File: config.mk
export PLATFORM = asap7
export DESIGN_NAME = tlp_seq_scheduler
export DESIGN_NICKNAME = d
export VERILOG_FILES = /design/src/rtl/tlp_seq_scheduler.sv
export SDC_FILE = /design/constraint.sdc
export NUM_CORES = 1
export LEC_CHECK = 0
export BUFFER_PORTS_ARGS = -buffer_cell BUFx2_ASAP7_75t_R
export CORE_MARGIN = 1
export CORE_UTILIZATION = 50
export CORNER = WC
export CTS_BUF_LIST = BUFx4_ASAP7_75t_R
export CTS_CLUSTER_DIAMETER = 50
export DETAILED_ROUTE_END_ITERATION = 10
export HOLD_SLACK_MARGIN = 2.0
export PLACE_DENSITY = 0.79
export SYNTH_ARGS = -nofsm -noshare
export SYNTH_HDL_FRONTEND = slang
export SYNTH_SLANG_ARGS = --single-unit
File: constraint.sdc
# times in ps, capacitances in fF
create_clock -name clk -period 451 [get_ports clk]
set_clock_uncertainty 10 [all_clocks]
set_input_delay 45.1 -clock clk [delete_from_list [all_inputs] [get_ports clk]]
set_output_delay 45.1 -clock clk [all_outputs]
set_load 2 [all_outputs]
File: src/rtl/tlp_seq_scheduler.sv
// tlp_seq_scheduler: compacts arbiter grants into sequence-recorder writes and
// replays popped sources to the fragmentation engine in recorder order.
module tlp_seq_scheduler #(
  parameter int FIFO_DEPTH  = 257,
  parameter int ADDR_WIDTH  = $clog2(FIFO_DEPTH),
  parameter int SRC_W       = 3,
  parameter int TIMEOUT_CYC = 1024
) (
  input  logic                    clk,
  input  logic                    arst,
  input  logic [3:0]              arb_src_valid,
  input  logic [4*SRC_W-1:0]      arb_src_id,
  output logic                    arb_ready,
  output logic                    rec_wr_en,
  output logic [2:0]              rec_wr_mode,
  output logic [SRC_W-1:0]        rec_wr_data_1,
  output logic [SRC_W-1:0]        rec_wr_data_2,
  output logic [SRC_W-1:0]        rec_wr_data_3,
  output logic [SRC_W-1:0]        rec_wr_data_4,
  output logic                    rec_rd_en,
  output logic [1:0]              rec_rd_mode,
  input  logic [SRC_W-1:0]        rec_rd_data_1,
  input  logic [SRC_W-1:0]        rec_rd_data_2,
  input  logic [ADDR_WIDTH:0]     rec_available,
  input  logic                    rec_full,
  input  logic                    rec_empty,
  output logic                    frag_req_valid,
  output logic [SRC_W-1:0]        frag_req_src,
  input  logic                    frag_req_ready,
  input  logic                    frag_done,
  output logic                    start_fragment,
  output logic                    busy,
  output logic                    err_no_source,
  output logic                    err_timeout
);
  localparam logic [SRC_W-1:0]    NO_SOURCE = '0;
  localparam int                  TW        = $clog2(TIMEOUT_CYC) + 1;
  localparam logic [TW-1:0]       T_LAST    = TW'(TIMEOUT_CYC - 1);
  localparam logic [ADDR_WIDTH:0] DEPTH     = (ADDR_WIDTH + 1)'(FIFO_DEPTH);
  localparam logic [2:0] IDLE = 3'd0, LOAD = 3'd1, ISSUE_A = 3'd2, WAIT_A = 3'd3, ISSUE_B = 3'd4, WAIT_B = 3'd5;
  logic [2:0]        state, nxt, after_a;
  logic [SRC_W-1:0]  slot_a, slot_b, cur_slot;
  logic              mode_two, issuing, waiting, wait_end;
  logic [TW-1:0]     timer;
  logic [ADDR_WIDTH:0] occ;
  logic [SRC_W-1:0]  wd [4];
  logic [2:0]        n;
  always_comb begin
    wd = '{default: NO_SOURCE};
    n  = 3'd0;
    for (int i = 0; i < 4; i++)
      if (arb_src_valid[i]) begin
        wd[n[1:0]] = arb_src_id[i*SRC_W +: SRC_W];
        n = n + 3'd1;
      end
  end
  assign arb_ready     = !rec_full && rec_available >= (ADDR_WIDTH + 1)'(4);
  assign rec_wr_en     = arb_ready && |arb_src_valid;
  assign rec_wr_mode   = n;
  assign rec_wr_data_1 = wd[0];
  assign rec_wr_data_2 = wd[1];
  assign rec_wr_data_3 = wd[2];
  assign rec_wr_data_4 = wd[3];
  assign occ            = DEPTH - rec_available;
  assign rec_rd_en      = state == IDLE && !rec_empty;
  assign rec_rd_mode    = !rec_rd_en ? 2'd0 : occ >= (ADDR_WIDTH + 1)'(2) ? 2'd2 : 2'd1;
  assign issuing        = state == ISSUE_A || state == ISSUE_B;
  assign waiting        = state == WAIT_A || state == WAIT_B;
  assign cur_slot       = state == ISSUE_B ? slot_b : slot_a;
  assign frag_req_valid = issuing && cur_slot != NO_SOURCE;
  assign frag_req_src   = frag_req_valid ? cur_slot : NO_SOURCE;
  assign start_fragment = frag_req_valid && frag_req_ready;
  assign busy           = state != IDLE;
  // the watchdog expiring is treated exactly like a late frag_done
  assign wait_end       = waiting && (frag_done || timer == T_LAST);
  assign after_a        = slot_b != NO_SOURCE ? ISSUE_B : IDLE;
  always_comb begin
    nxt = IDLE;
    case (state)
      IDLE:    nxt = rec_rd_en ? LOAD : IDLE;
      LOAD:    nxt = ISSUE_A;
      ISSUE_A: nxt = slot_a == NO_SOURCE ? after_a : frag_req_ready ? WAIT_A : ISSUE_A;
      WAIT_A:  nxt = wait_end ? after_a : WAIT_A;
      ISSUE_B: nxt = slot_b == NO_SOURCE ? IDLE : frag_req_ready ? WAIT_B : ISSUE_B;
      WAIT_B:  nxt = wait_end ? IDLE : WAIT_B;
      default: nxt = IDLE;
    endcase
  end
  always_ff @(posedge clk) begin
    if (arst) begin
      state         <= IDLE;
      slot_a        <= NO_SOURCE;
      slot_b        <= NO_SOURCE;
      mode_two      <= 1'b0;
      timer         <= '0;
      err_no_source <= 1'b0;
      err_timeout   <= 1'b0;
    end else begin
      state <= nxt;
      if (rec_rd_en) mode_two <= rec_rd_mode == 2'd2;
      if (state == LOAD) begin
        slot_a <= rec_rd_data_1;
        slot_b <= mode_two ? rec_rd_data_2 : NO_SOURCE;
      end
      if (issuing && cur_slot == NO_SOURCE) err_no_source <= 1'b1;
      timer <= start_fragment ? '0 : waiting ? timer + TW'(1) : timer;
      if (waiting && !frag_done && timer == T_LAST) err_timeout <= 1'b1;
    end
  end
endmodule

# Word level (Yosys, flattened, before mapping)

Index checks and enable logic that the tools add are counted.

Word-level logic and storage cells: 88
Register bits after elaboration: 23
Output and inout port bits: 28
Input port bits: 38

Equal/unequal tests: 7
Magnitude comparators: 8
Multiplexer cells: 31
Reduce and logical (&&, ||, !) cells: 27
Bitwise operators: 3
$add $sub $neg: 5

Operator list:

| cell                                                                | number |
|---|---|
| two-way mux 3 bit                                                   | 15 |
| bitwise mux 12 bit                                                  | 3 |
| two-way mux 12 bit                                                  | 3 |
| demux 3 bit (select 2 bit)                                          | 3 |
| case mux 3 bit (6 select lines)                                     | 1 |
| logical AND 1 bit                                                   | 12 |
| logical NOT 3 bit                                                   | 4 |
| adder 11 x 1 -> 11 bit (second input constant)                      | 1 |
| equality test 11 x 10 -> 1 bit (second input constant)              | 1 |
| greater-or-equal comparator 10 x 2 -> 1 bit (second input constant) | 1 |
| greater-or-equal comparator 10 x 3 -> 1 bit (second input constant) | 1 |
| subtractor 9 x 10 -> 10 bit (first input constant)                  | 1 |
| adder 3 x 1 -> 3 bit (second input constant)                        | 3 |
| greater-or-equal comparator 3 bit (second input constant)           | 3 |
| less-than comparator 3 x 1 -> 1 bit (second input constant)         | 3 |
| NOT 2 -> 3 bit                                                      | 3 |
| nonzero test 3 bit                                                  | 3 |
| equality test 3 x 2 -> 1 bit (second input constant)                | 2 |
| equality test 3 bit (second input constant)                         | 2 |
| two-way mux 1 bit                                                   | 4 |
| two-way mux 2 bit                                                   | 2 |
| OR reduction 4 bit                                                  | 1 |
| equality test 3 x 1 -> 1 bit (second input constant)                | 1 |
| logical NOT 1 bit                                                   | 3 |
| other kinds (3)                                                     | 5 |

# Longest topological paths before layout

Gate-level depths: netlist of run 1.

Depth after elaboration: 12
Mapped depth: 7
Depth with buffers taken out: 5

# Worst setup path after synthesis of run 1

No wires, ideal clock.

Kind: reg2reg
Start: reg timer[0]
End: reg timer[7]
Cell stages (with the launch flop): 5
Required time: 411.4 ps
Data arrival time: 345.4 ps
Path slack: 66.0 ps
Setup time: 29.6 ps
Cells stage by stage: DFFHQNx1 -> OR4x1 -> OR5x2 -> XOR2x2 -> AND3x1

Longest elaborated chain between the ends: 1

RTL lines:

| item                   | line | source |
|---|---|---|
| start, declared        | 44   | `logic [TW-1:0] timer;` |
| start signal, assigned | 106  | `timer <= start_fragment ? '0 : waiting ? timer + TW'(1) : timer;` |
| adder 11 x 1 -> 11 bit | 106  |  |

Every way passes these cells.
A chain may end at the register's enable or synchronous reset.

# Final worst setup path of run 1

Start: reg state[1]
End: out rec_rd_mode[1]

Longest elaborated chain between the ends: 3

RTL lines:

| item                   | line | source |
|---|---|---|
| start, declared        | 41   | `logic [2:0] state, nxt, after_a;` |
| start signal, assigned | 99   | `state <= nxt;` |
| logical NOT 3 bit      | 65   | `assign rec_rd_en = state == IDLE && !rec_empty;` |
| logical AND 1 bit      | 65   |  |
| two-way mux 2 bit      | 66   | `assign rec_rd_mode = !rec_rd_en ? 2'd0 : occ >= (ADDR_WIDTH + 1)'(2) ? 2'd2 : 2'd1;` |
| end, declared          | 21   | `output logic [1:0] rec_rd_mode,` |

Every way passes these cells.

==> results of run 1 <==
[synth_stat cells (3+ instances only)]
cell type,number
AO21x1,11
OAI21x1,9
OR4x1,8
NAND3x1,3
OR2x2,7
AOI21x1,8
AO221x1,3
AND4x1,8
AND2x2,8
DFFHQNx1,23
AND3x1,18
NOR2x1,10
INVx1,16
OAI22x1,3
BUFx3,5
OA21x2,4
NAND2x1,14
XOR2x2,5
OA211x2,7
XNOR2x2,3
OR3x1,8
BUFx2,16
AO32x1,3
OR5x1,3
[repair_timing]
item                                    CTS  global route
endpoints found under the hold margin     6             0
setup buffers                             0             4
hold buffers                              2             0
gates cloned                              0             0
endpoints found under the setup margin    2             2
gates resized for setup                   2             4
[per-stage QoR]
| stage | instance area [µm²] | util (%) | instances |
|---|---|---|---|
| global route | 32.47 | 63.92 | 334 |
| detailed placement | 31.49 | 62.00 | 324 |
| CTS | 32.08 | 63.15 | 330 |
| global placement | 31.49 | 62.00 | 324 |
| finish | 32.47 | 63.92 | 334 |
| floorplan | 26.49 | - | 222 |
[power by group through the flow]
| stage | clock [µW] | sequential (µW) | combinational [µW] |
|---|---|---|---|
| finish | 26.6 | 51.3 | 36.3 |
| global route | 28.8 | 51.3 | 37.9 |
| CTS | 26.8 | 51.3 | 35.4 |
| detailed placement | 0 | 53.3 | 35.0 |
| global placement | 0 | 53.3 | 34.8 |
| floorplan | 0 | 53.0 | 26.1 |
[flip-flops by register name, indices dropped and copies added, names as in the netlist]
register / count
err_no_source: 1
err_timeout: 1
mode_two: 1
slot_a: 3
slot_b: 3
state: 3
timer: 11
[tightest hold or removal path, cell delays in order]
cell	delay [ps]
BUFx2	23
INVx1	10
OR3x1	23
AOI21x1	13
[cell type report]
type | instances | share of cell area [%]
multi-input cells | 159 | 52.94
well taps | 52 | 4.670
inverters | 17 | 2.380
clock buffers | 4 | 1.257
flip-flops and latches | 23 | 20.66
repair buffers | 79 | 18.10
[cells by family after synthesis]
kind of cell | synth area share (%)
AO/OA/AOI/OAI | 24.55
flip-flops | 25.32
AND/OR/NAND/NOR | 34.34
XOR/XNOR | 5.504
adder cells (fa/ha/maj) | 0.4953
buffers and inverters | 9.796
[final timing paths]
check        slack (ps)  cells after the start              to             start
max                  11                      6  rec_rd_mode[1]          state[1]
min                   5                      4       slot_b[2]  rec_rd_data_2[2]
max reg2reg          45                      5        timer[7]          state[2]
min reg2reg          70                      1     err_timeout       err_timeout
[per-layer routing]
| metal | GRT usage, % | vias up | part of all wire (%) |
|---|---|---|---|
| M7 | 0 | - | 0 |
| M6 | 0 | 0 | 0 |
| M5 | 3.895 | 0 | 6.6 |
| M4 | 3.399 | 40 | 10 |
| M3 | 15.02 | 164 | 47 |
| M2 | 15.62 | 1192 | 36 |
| M1 | - | 916 | - |
==> flow_summary_export.csv, run 1 <==
group,metric,value,unit
outcome,run_status,"completed",
layout,nets,321,
synthesis,ys_warn_count,1,
synthesis,syn_area,26.49,µm²
synthesis,ys.flop_type,"DFFHQNx1",
route,dr_total_vias,2312,
die,die_h,9.278,µm
synthesis,seq_area_frac_synth,25.32,%
layout,multiInputGateArea,17.19,µm²
clocking,clock_sinks,23,
global_route,track_usage,7.756,%
route,m2_length,200,µm
synthesis,avgSynthCellArea,0.1193,µm²
power_and_ir_drop,total_power,114.2,µW
route,firstDrtPassIters,2,
route,wl_m4,58,µm
clocking,cts_root_buffer,"BUFx4",
timing,whs,5.295,ps
power_and_ir_drop,p_sw_share,29.74,%
timing,rsz0062_at_grt,"yes",
timing,fmax,2.271,GHz
layout,diodes,0,
layout,drive_gt1_share,45.39,%
route,wl_per_cell,1.671,µm
timing,setup_violations,0,
clocking,cts_buffers,3,
worst_setup_path,worstSetupEndpointType,"primary output",
clocking,cts_tree,"done",
global_route,grt_overflow_total,0,
worst_setup_path,critPathMaxStageDelay,99,ps
global_route,grt_start_max_net_pins,21,
power_and_ir_drop,internal-power,79.87,µW
route,drcViolationCount,0,
die,core_area,50.80,µm²
worst_setup_path,slowest_stage,"DFFHQNx1",
route,wl_m3,262,µm
timing,relSlewSlack,44.12,%
timing,hold_viol_final,0,
synthesis,synth_cells,222,
route,routed_wl,558,µm
timing,fin_ws,10.69,ps
power_and_ir_drop,p_sw,33.97,µW
synthesis,synth.distinct_cells,37,
layout,final_common_cell,"BUFx2",
worst_setup_path,cp.required,396,ps
power_and_ir_drop,power_frac_seq,44.9,%
synthesis,yosys-top-cells-area,"DFFHQNx1 (25%), AND3x1 (5.9%), NAND2x1 (4.6%)",
timing,slew_viol_final,0,
worst_setup_path,crit_arrival,385,ps
worst_setup_path,critical-path-top-delay-family,"simple AND/OR/NAND/NOR gates",
die,die_w,9.278,µm
synthesis,synth_top_area_share,25.32,%
timing,fin_crit,440.3,ps
die,boundaryPins,66,
clocking,clock_path_buffers,2,
route,ant_nets,0,
synthesis,ys_ff_latch,23,
timing,finalCritPeriodShare,97.63,%
placement,port_buffers,64,
power_and_ir_drop,p_per_area,3518,nW/µm²
die,start_util,52.15,%
die,rows,26,
run,drv_cap,0,
synthesis,synth_nets,260,
route,drt_iter0_drc,48,
layout,register_area,6.707,µm²
global_route,grt_pass1_vias,2096,
die,die-area,86.08,µm²
synthesis,synthArstFlopShare,0,%
placement,pre_cts_slack,53.10,ps
power_and_ir_drop,clkPwrFrac,23.3,%
clocking,clk_pin_slew_worst_paths,37,ps
power_and_ir_drop,peakVddDrop,0.001325,V
power_and_ir_drop,combPwrFrac,31.8,%
clocking,clk_latency,76,ps
global_route,grt_pass1_wl,893,µm
timing,tightest_slew,178.8,ps
worst_setup_path,crit_fanout,10,
placement,gp_congestion,0.5476,
hold_path,hold_class,"in2reg",
route,drt-vias-per-instance,6.922,
synthesis,yosysTopAreaCell,"DFFHQNx1",
placement,hpwl,435.1,µm
worst_setup_path,worstSetupPathType,"reg2out",
worst_setup_path,cp_cell_sequence,"BUFx6f > NAND3x1 > OR2x2 > INVx1 > AND2x2 > BUFx2",
worst_setup_path,cp-start-kind,"register",
clocking,htree_levels,1,
power_and_ir_drop,p_leak,0.4002,µW
layout,n_fill_cell,312,
layout,area_growth,22.56,%
timing,fin_tns_setup,0,ps
layout,final_cell_mix,"BUFx2 (75), DFFHQNx1 (23), AND3x1 (18)",
worst_setup_path,path_buf_inv,3,
No activity file was read; power rests on OpenSTA's default activity.
==> run 2: changes to the inputs <==
- REMOVE_ABC_BUFFERS: unset -> 1
- TNS_END_PERCENT: unset -> 5
==> run 2 against run 1 <==
Critical path depth decreased by 1. Final cell count is 0.90% lower. Worst setup slack got worse by 3.3 ps. Global-route usage grew 0.18 points. First-iteration DRC count is 50% lower. Non-clock buffer count shrank 3. Maximum frequency fell by 0.75%. Critical endpoint is now err_timeout.
==> flow_summary_export.csv, run 2 (synthesis results as in run 1) <==
group,metric,value,unit
worst_setup_path,crit_fanout,10,
clocking,clk_pin_slew_worst_paths,39,ps
die,rows,26,
die,core_area,50.80,µm²
worst_setup_path,reg2reg_from,"state[1]",
global_route,grt_start_max_net_pins,21,
outcome,run_status,"completed",
timing,finalCritPeriodShare,98.36,%
route,drcViolationCount,0,
power_and_ir_drop,p_per_area,3497,nW/µm²
route,ant_nets,0,
clocking,cts_buffers,3,
die,start_util,52.15,%
clocking,cts_root_buffer,"BUFx4",
route,wl_per_cell,1.674,µm
worst_setup_path,crit_start,"state[1]",
layout,n_fill_cell,304,
layout,multiInputGateArea,17.19,µm²
power_and_ir_drop,peakVddDrop,0.0009304,V
layout,final_cell_mix,"BUFx2 (73), DFFHQNx1 (23), AND3x1 (18)",
layout,diodes,0,
layout,nets,318,
timing,fmax,2.254,GHz
layout,largest_reg_flops,11,
clocking,cts_tree,"done",
clocking,htree_levels,1,
clocking,clk_latency,78,ps
layout,final_common_cell,"BUFx2",
global_route,grt_pass1_vias,2147,
route,dr_total_vias,2282,
worst_setup_path,r2r_setup_slack,7,ps
die,die_h,9.278,µm
route,routed_wl,554,µm
worst_setup_path,slowest_stage,"DFFHQNx1",
worst_setup_path,worstSetupPathType,"reg2reg",
route,drt_iter0_drc,24,
worst_setup_path,cp_cell_sequence,"XNOR2x2 > OR3x2 > OR5x1 > AOI21x1 > BUFx2",
route,firstDrtPassIters,4,
clocking,clock_sinks,23,
worst_setup_path,critical-path-top-delay-family,"simple AND/OR/NAND/NOR gates",
layout,drive_gt1_share,45.52,%
timing,hold_viol_final,0,
worst_setup_path,r2r_cells,5,
global_route,grt_overflow_total,0,
timing,fin_crit,443.6,ps
worst_setup_path,reg2reg_to,"err_timeout",
power_and_ir_drop,clkPwrFrac,23.0,%
global_route,grt_pass1_wl,911,µm
worst_setup_path,cp-start-kind,"register",
layout,register_area,6.707,µm²
hold_path,hold_class,"in2reg",
power_and_ir_drop,p_sw_share,31.26,%
worst_setup_path,critPathMaxStageDelay,118,ps
layout,fin_util,63.58,%
timing,fin_tns_setup,0,ps
placement,hpwl,434.4,µm
layout,final_cell_area,32.29,µm²
timing,relSlewSlack,42.68,%
power_and_ir_drop,total_power,112.9,µW
worst_setup_path,crit_arrival,495,ps
run,drv_cap,0,
power_and_ir_drop,combPwrFrac,31.5,%
timing,slew_viol_final,0,
power_and_ir_drop,internal-power,77.24,µW
timing,tightest_slew,183.4,ps
die,boundaryPins,66,
clocking,clock_path_buffers,2,
route,drt-vias-per-instance,6.894,
worst_setup_path,cp.required,502,ps
placement,gp_congestion,0.5370,
power_and_ir_drop,p_sw,35.30,µW
worst_setup_path,endpoint,"err_timeout",
timing,setup_violations,0,
timing,fin_ws,7.379,ps
die,die_w,9.278,µm
placement,post_dp_cell_area,31.27,µm²
die,die-area,86.08,µm²
worst_setup_path,cp.depth,5,
placement,port_buffers,64,
worst_setup_path,path_buf_inv,1,
power_and_ir_drop,power_frac_seq,45.6,%
timing,rsz0062_at_grt,"yes",
worst_setup_path,worstSetupEndpointType,"register",
placement,pre_cts_slack,39.80,ps
global_route,track_usage,7.941,%
power_and_ir_drop,p_leak,0.3997,µW
layout,top_register,"timer",
layout,area_growth,21.90,%
[run 2: cell types whose count changed in the layout (fill, tap and decap cells not counted)]
cell	change
BUFx3	-2
INVx3	-1
BUFx6f	+1
BUFx4	-1
INVx2	+3
INVx4	+1
INVx1	-2
BUFx2	-2
[run 2: tightest hold or removal path, delay by kind of cell]
kind            cells  cell delay (ps)
buf+inv             2               33
simple gates        1               23
compound gates      1               13
[run 2: area by class of cell]
type | instances | area share, %
multi-input cells | 159 | 53.23
flip-flops and latches | 23 | 20.77
repair buffers | 76 | 17.65
well taps | 52 | 4.695
inverters | 17 | 2.438
clock buffers | 3 | 0.9481
clock inverters | 1 | 0.2709
[run 2: power groups by stage]
stage | combinational [µW] | clock [µW] | sequential [µW]
final | 35.5 | 25.9 | 51.5
after global routing | 37.3 | 27.3 | 51.6
after CTS | 34.9 | 25.9 | 51.4
after detailed placement | 34.5 | 0 | 53.4
after global placement | 34.3 | 0 | 53.4
after floorplan | 19.8 | 0 | 54.1
[run 2: repair_timing]
item / CTS / global route
gates cloned: 0 / 0
resized for setup: 4 / 3
pin swaps: 0 / 0
hold endpoints to repair: 5 / 2
hold buffers: 2 / 2
setup buffers: 0 / 2
setup endpoints to repair: 2 / 3
[run 2: how the worst min path moves through the flow]
stage                     startpoint  depth (start not counted)  slack (ps)          end
floorplan                       arst                          1          26  err_timeout
global placement                arst                          2          72    slot_b[1]
detailed placement       err_timeout                          1          72  err_timeout
CTS                 rec_rd_data_1[1]                          2           3    slot_a[1]
global route        rec_rd_data_1[1]                          2           2    slot_a[1]
finish              rec_rd_data_2[2]                          4           2    slot_b[2]
[run 2: per-layer routing]
metal / up-vias / global-route usage, % / routed length [µm]
M1: 910 / - / -
M2: 1185 / 16.62 / 191
M3: 161 / 14.69 / 256
M4: 26 / 4.533 / 82
M5: 0 / 3.107 / 24
M6: 0 / 0 / 0
M7: - / 0 / 0
[run 2: through the flow]
| stage | hold WS (ps) | std cells |
|---|---|---|
| floorplan | 26.42 | 199 |
| global placement | 72.09 | 321 |
| detailed placement | 72.01 | 321 |
| CTS | 3.068 | 327 |
| global route | 2.299 | 331 |
| finish | 2.381 | 331 |
==> run 3: changes to the inputs <==
- BUFFER_PORTS_ARGS: -buffer_cell BUFx2_ASAP7_75t_R -> unset
- DONT_BUFFER_PORTS: unset -> 1
- GPL_ROUTABILITY_DRIVEN: unset -> 0
- PLACE_DENSITY: 0.79 -> 0.68
==> run 3 against run 2 <==
Sequential cell count stayed put. Register-to-register slack better by 22 ps. Die area stayed put. Largest cell class unchanged. Via count is 8.3% lower. Critical path type is now reg2out. Final cell count is 15% lower. Combinational power is 24% lower. Worst setup slack better by 6.2 ps.
==> flow_summary_export.csv, run 3 (synthesis results as in run 1) <==
group,metric,value,unit
placement,post-place-cells,258,
route,wl_per_cell,2.039,µm
timing,relSlewSlack,46.58,%
layout,fin_cells,280,
clocking,clk_latency,79,ps
run,drv_cap,0,
power_and_ir_drop,p_leak,0.3332,µW
timing,fmax,2.286,GHz
timing,hold_viol_final,0,
timing,setup_violations,0,
global_route,grt_pass1_wl,917,µm
hold_path,hold_start,"rec_rd_data_1[1]",
global_route,grt_start_max_net_pins,21,
timing,finalCritPeriodShare,96.98,%
layout,diodes,0,
layout,drive_gt1_share,32.89,%
power_and_ir_drop,p_per_area,3655,nW/µm²
global_route,grt_overflow_total,0,
die,boundaryPins,66,
placement,hpwl,447.8,µm
outcome,run_status,"completed",
layout,final_cell_mix,"DFFHQNx1 (23), BUFx2 (23), AND3x1 (18)",
layout,nets,267,
die,start_util,52.15,%
worst_setup_path,cp-start-kind,"register",
route,dr_total_vias,2093,
clocking,clk_pin_slew_worst_paths,39,ps
worst_setup_path,r2r_cells,5,
hold_path,hold_class,"in2reg",
worst_setup_path,path_buf_inv,2,
worst_setup_path,critPathMaxStageDelay,109,ps
route,ant_nets,0,
timing,slew_viol_final,0,
power_and_ir_drop,peakVddDrop,0.001041,V
clocking,cts_tree,"done",
route,drt-vias-per-instance,7.475,
worst_setup_path,slowest_stage,"DFFHQNx1",
route,routed_wl,571,µm
worst_setup_path,crit_fanout,4,
hold_path,whs_path_depth,2,
hold_path,hold_end,"slot_a[1]",
layout,area_growth,7.374,%
clocking,htree_levels,1,
timing,tightest_slew,171.0,ps
die,core_area,50.80,µm²
worst_setup_path,cp.required,396,ps
worst_setup_path,reg2reg_to,"err_timeout",
die,die-area,86.08,µm²
die,die_h,9.278,µm
worst_setup_path,r2r_setup_slack,29,ps
route,drcViolationCount,0,
power_and_ir_drop,total_power,104.0,µW
worst_setup_path,reg2reg_from,"state[1]",
route,drt_iter0_drc,44,
clocking,clock_sinks,23,
worst_setup_path,cp_cell_sequence,"NAND3x1 > AND4x1 > OAI21x1 > INVx1 > BUFx2",
timing,fin_crit,437.4,ps
worst_setup_path,critical-path-top-delay-family,"simple AND/OR/NAND/NOR gates",
worst_setup_path,crit_arrival,382,ps
clocking,cts_root_buffer,"BUFx4",
global_route,track_usage,8.128,%
clocking,cts_buffers,3,
placement,port_buffers,0,
layout,fin_util,56.00,%
layout,largest_reg_flops,11,
die,rows,26,
layout,top_register,"timer",
worst_setup_path,worstSetupPathType,"reg2out",
global_route,grt_pass1_vias,1996,
route,firstDrtPassIters,3,
die,die_w,9.278,µm
clocking,clock_path_buffers,2,
worst_setup_path,worstSetupEndpointType,"primary output",
run 3: routing by layer:
| layer | track usage, % | part of all wire [%] | up-vias | routed length (µm) |
|---|---|---|---|---|
| M7 | 0 | 0 | - | 0 |
| M6 | 0 | 0 | 0 | 0 |
| M5 | 4.043 | 7.5 | 0 | 43 |
| M4 | 2.975 | 10 | 39 | 58 |
| M3 | 16.83 | 50 | 167 | 284 |
| M2 | 15.69 | 32 | 1078 | 185 |
| M1 | - | - | 809 | - |
run 3: final cells by class:
type	count	area, µm²
fill	257	22.35
multi-input combinational	159	17.19
sequential	23	6.707
timing repair buffer	25	1.852
tap	52	1.516
inverter	17	0.7873
clock buffer	3	0.3062
clock inverter	1	0.08748
run 3: repair_timing:
| action | CTS | global route |
|---|---|---|
| endpoints found under the setup margin | 2 | 2 |
| cloned | 0 | 0 |
| gates resized for setup | 1 | 3 |
| hold buffers | 14 | 0 |
| setup buffers | 1 | 3 |
| hold endpoints to repair | 9 | 0 |
run 3: worst max-delay path by stage:
stage	start	end	slack, ps	cells after the start
CTS	state[2]	start_fragment	4	6
finish	slot_a[1]	start_fragment	14	5
global placement	state[1]	timer[7]	49	4
global route	state[2]	start_fragment	-1	6
floorplan	state[2]	timer[7]	19	4
detailed placement	state[1]	timer[7]	49	4
run 3: metrics by stage:
| stage | TNS [ps] | setup WS (ps) | hold WS (ps) | instance area, µm² |
|---|---|---|---|---|
| 2_1_floorplan | 0 | 18.81 | 26.42 | 24.65 |
| 3_3_place_gp | 0 | 49.39 | 27.45 | 26.68 |
| 3_5_place_dp | 0 | 48.66 | 27.51 | 26.68 |
| 4_1_cts | 0 | 4.448 | 2.838 | 28.18 |
| 5_1_grt | -1.404 | -1.404 | 2.263 | 28.45 |
| 6_report | 0 | 13.61 | 3.459 | 28.45 |
run 3: power breakdown:
| part | switching [µW] | leakage, µW | internal [µW] | total (µW) |
|---|---|---|---|---|
| clock | 15.6 | 0.00636 | 10.4 | 26.0 |
| combinational | 14.1 | 0.268 | 12.5 | 26.9 |
| sequential | 1.72 | 0.0592 | 49.4 | 51.1 |
run 3: worst register-to-register path: stages, from the launching register on:
cell and delay (ps):
DFFHQNx1 93, BUFx2 43, XNOR2x2 77, OR3x2 77, OR5x1 80, AOI21x1 21
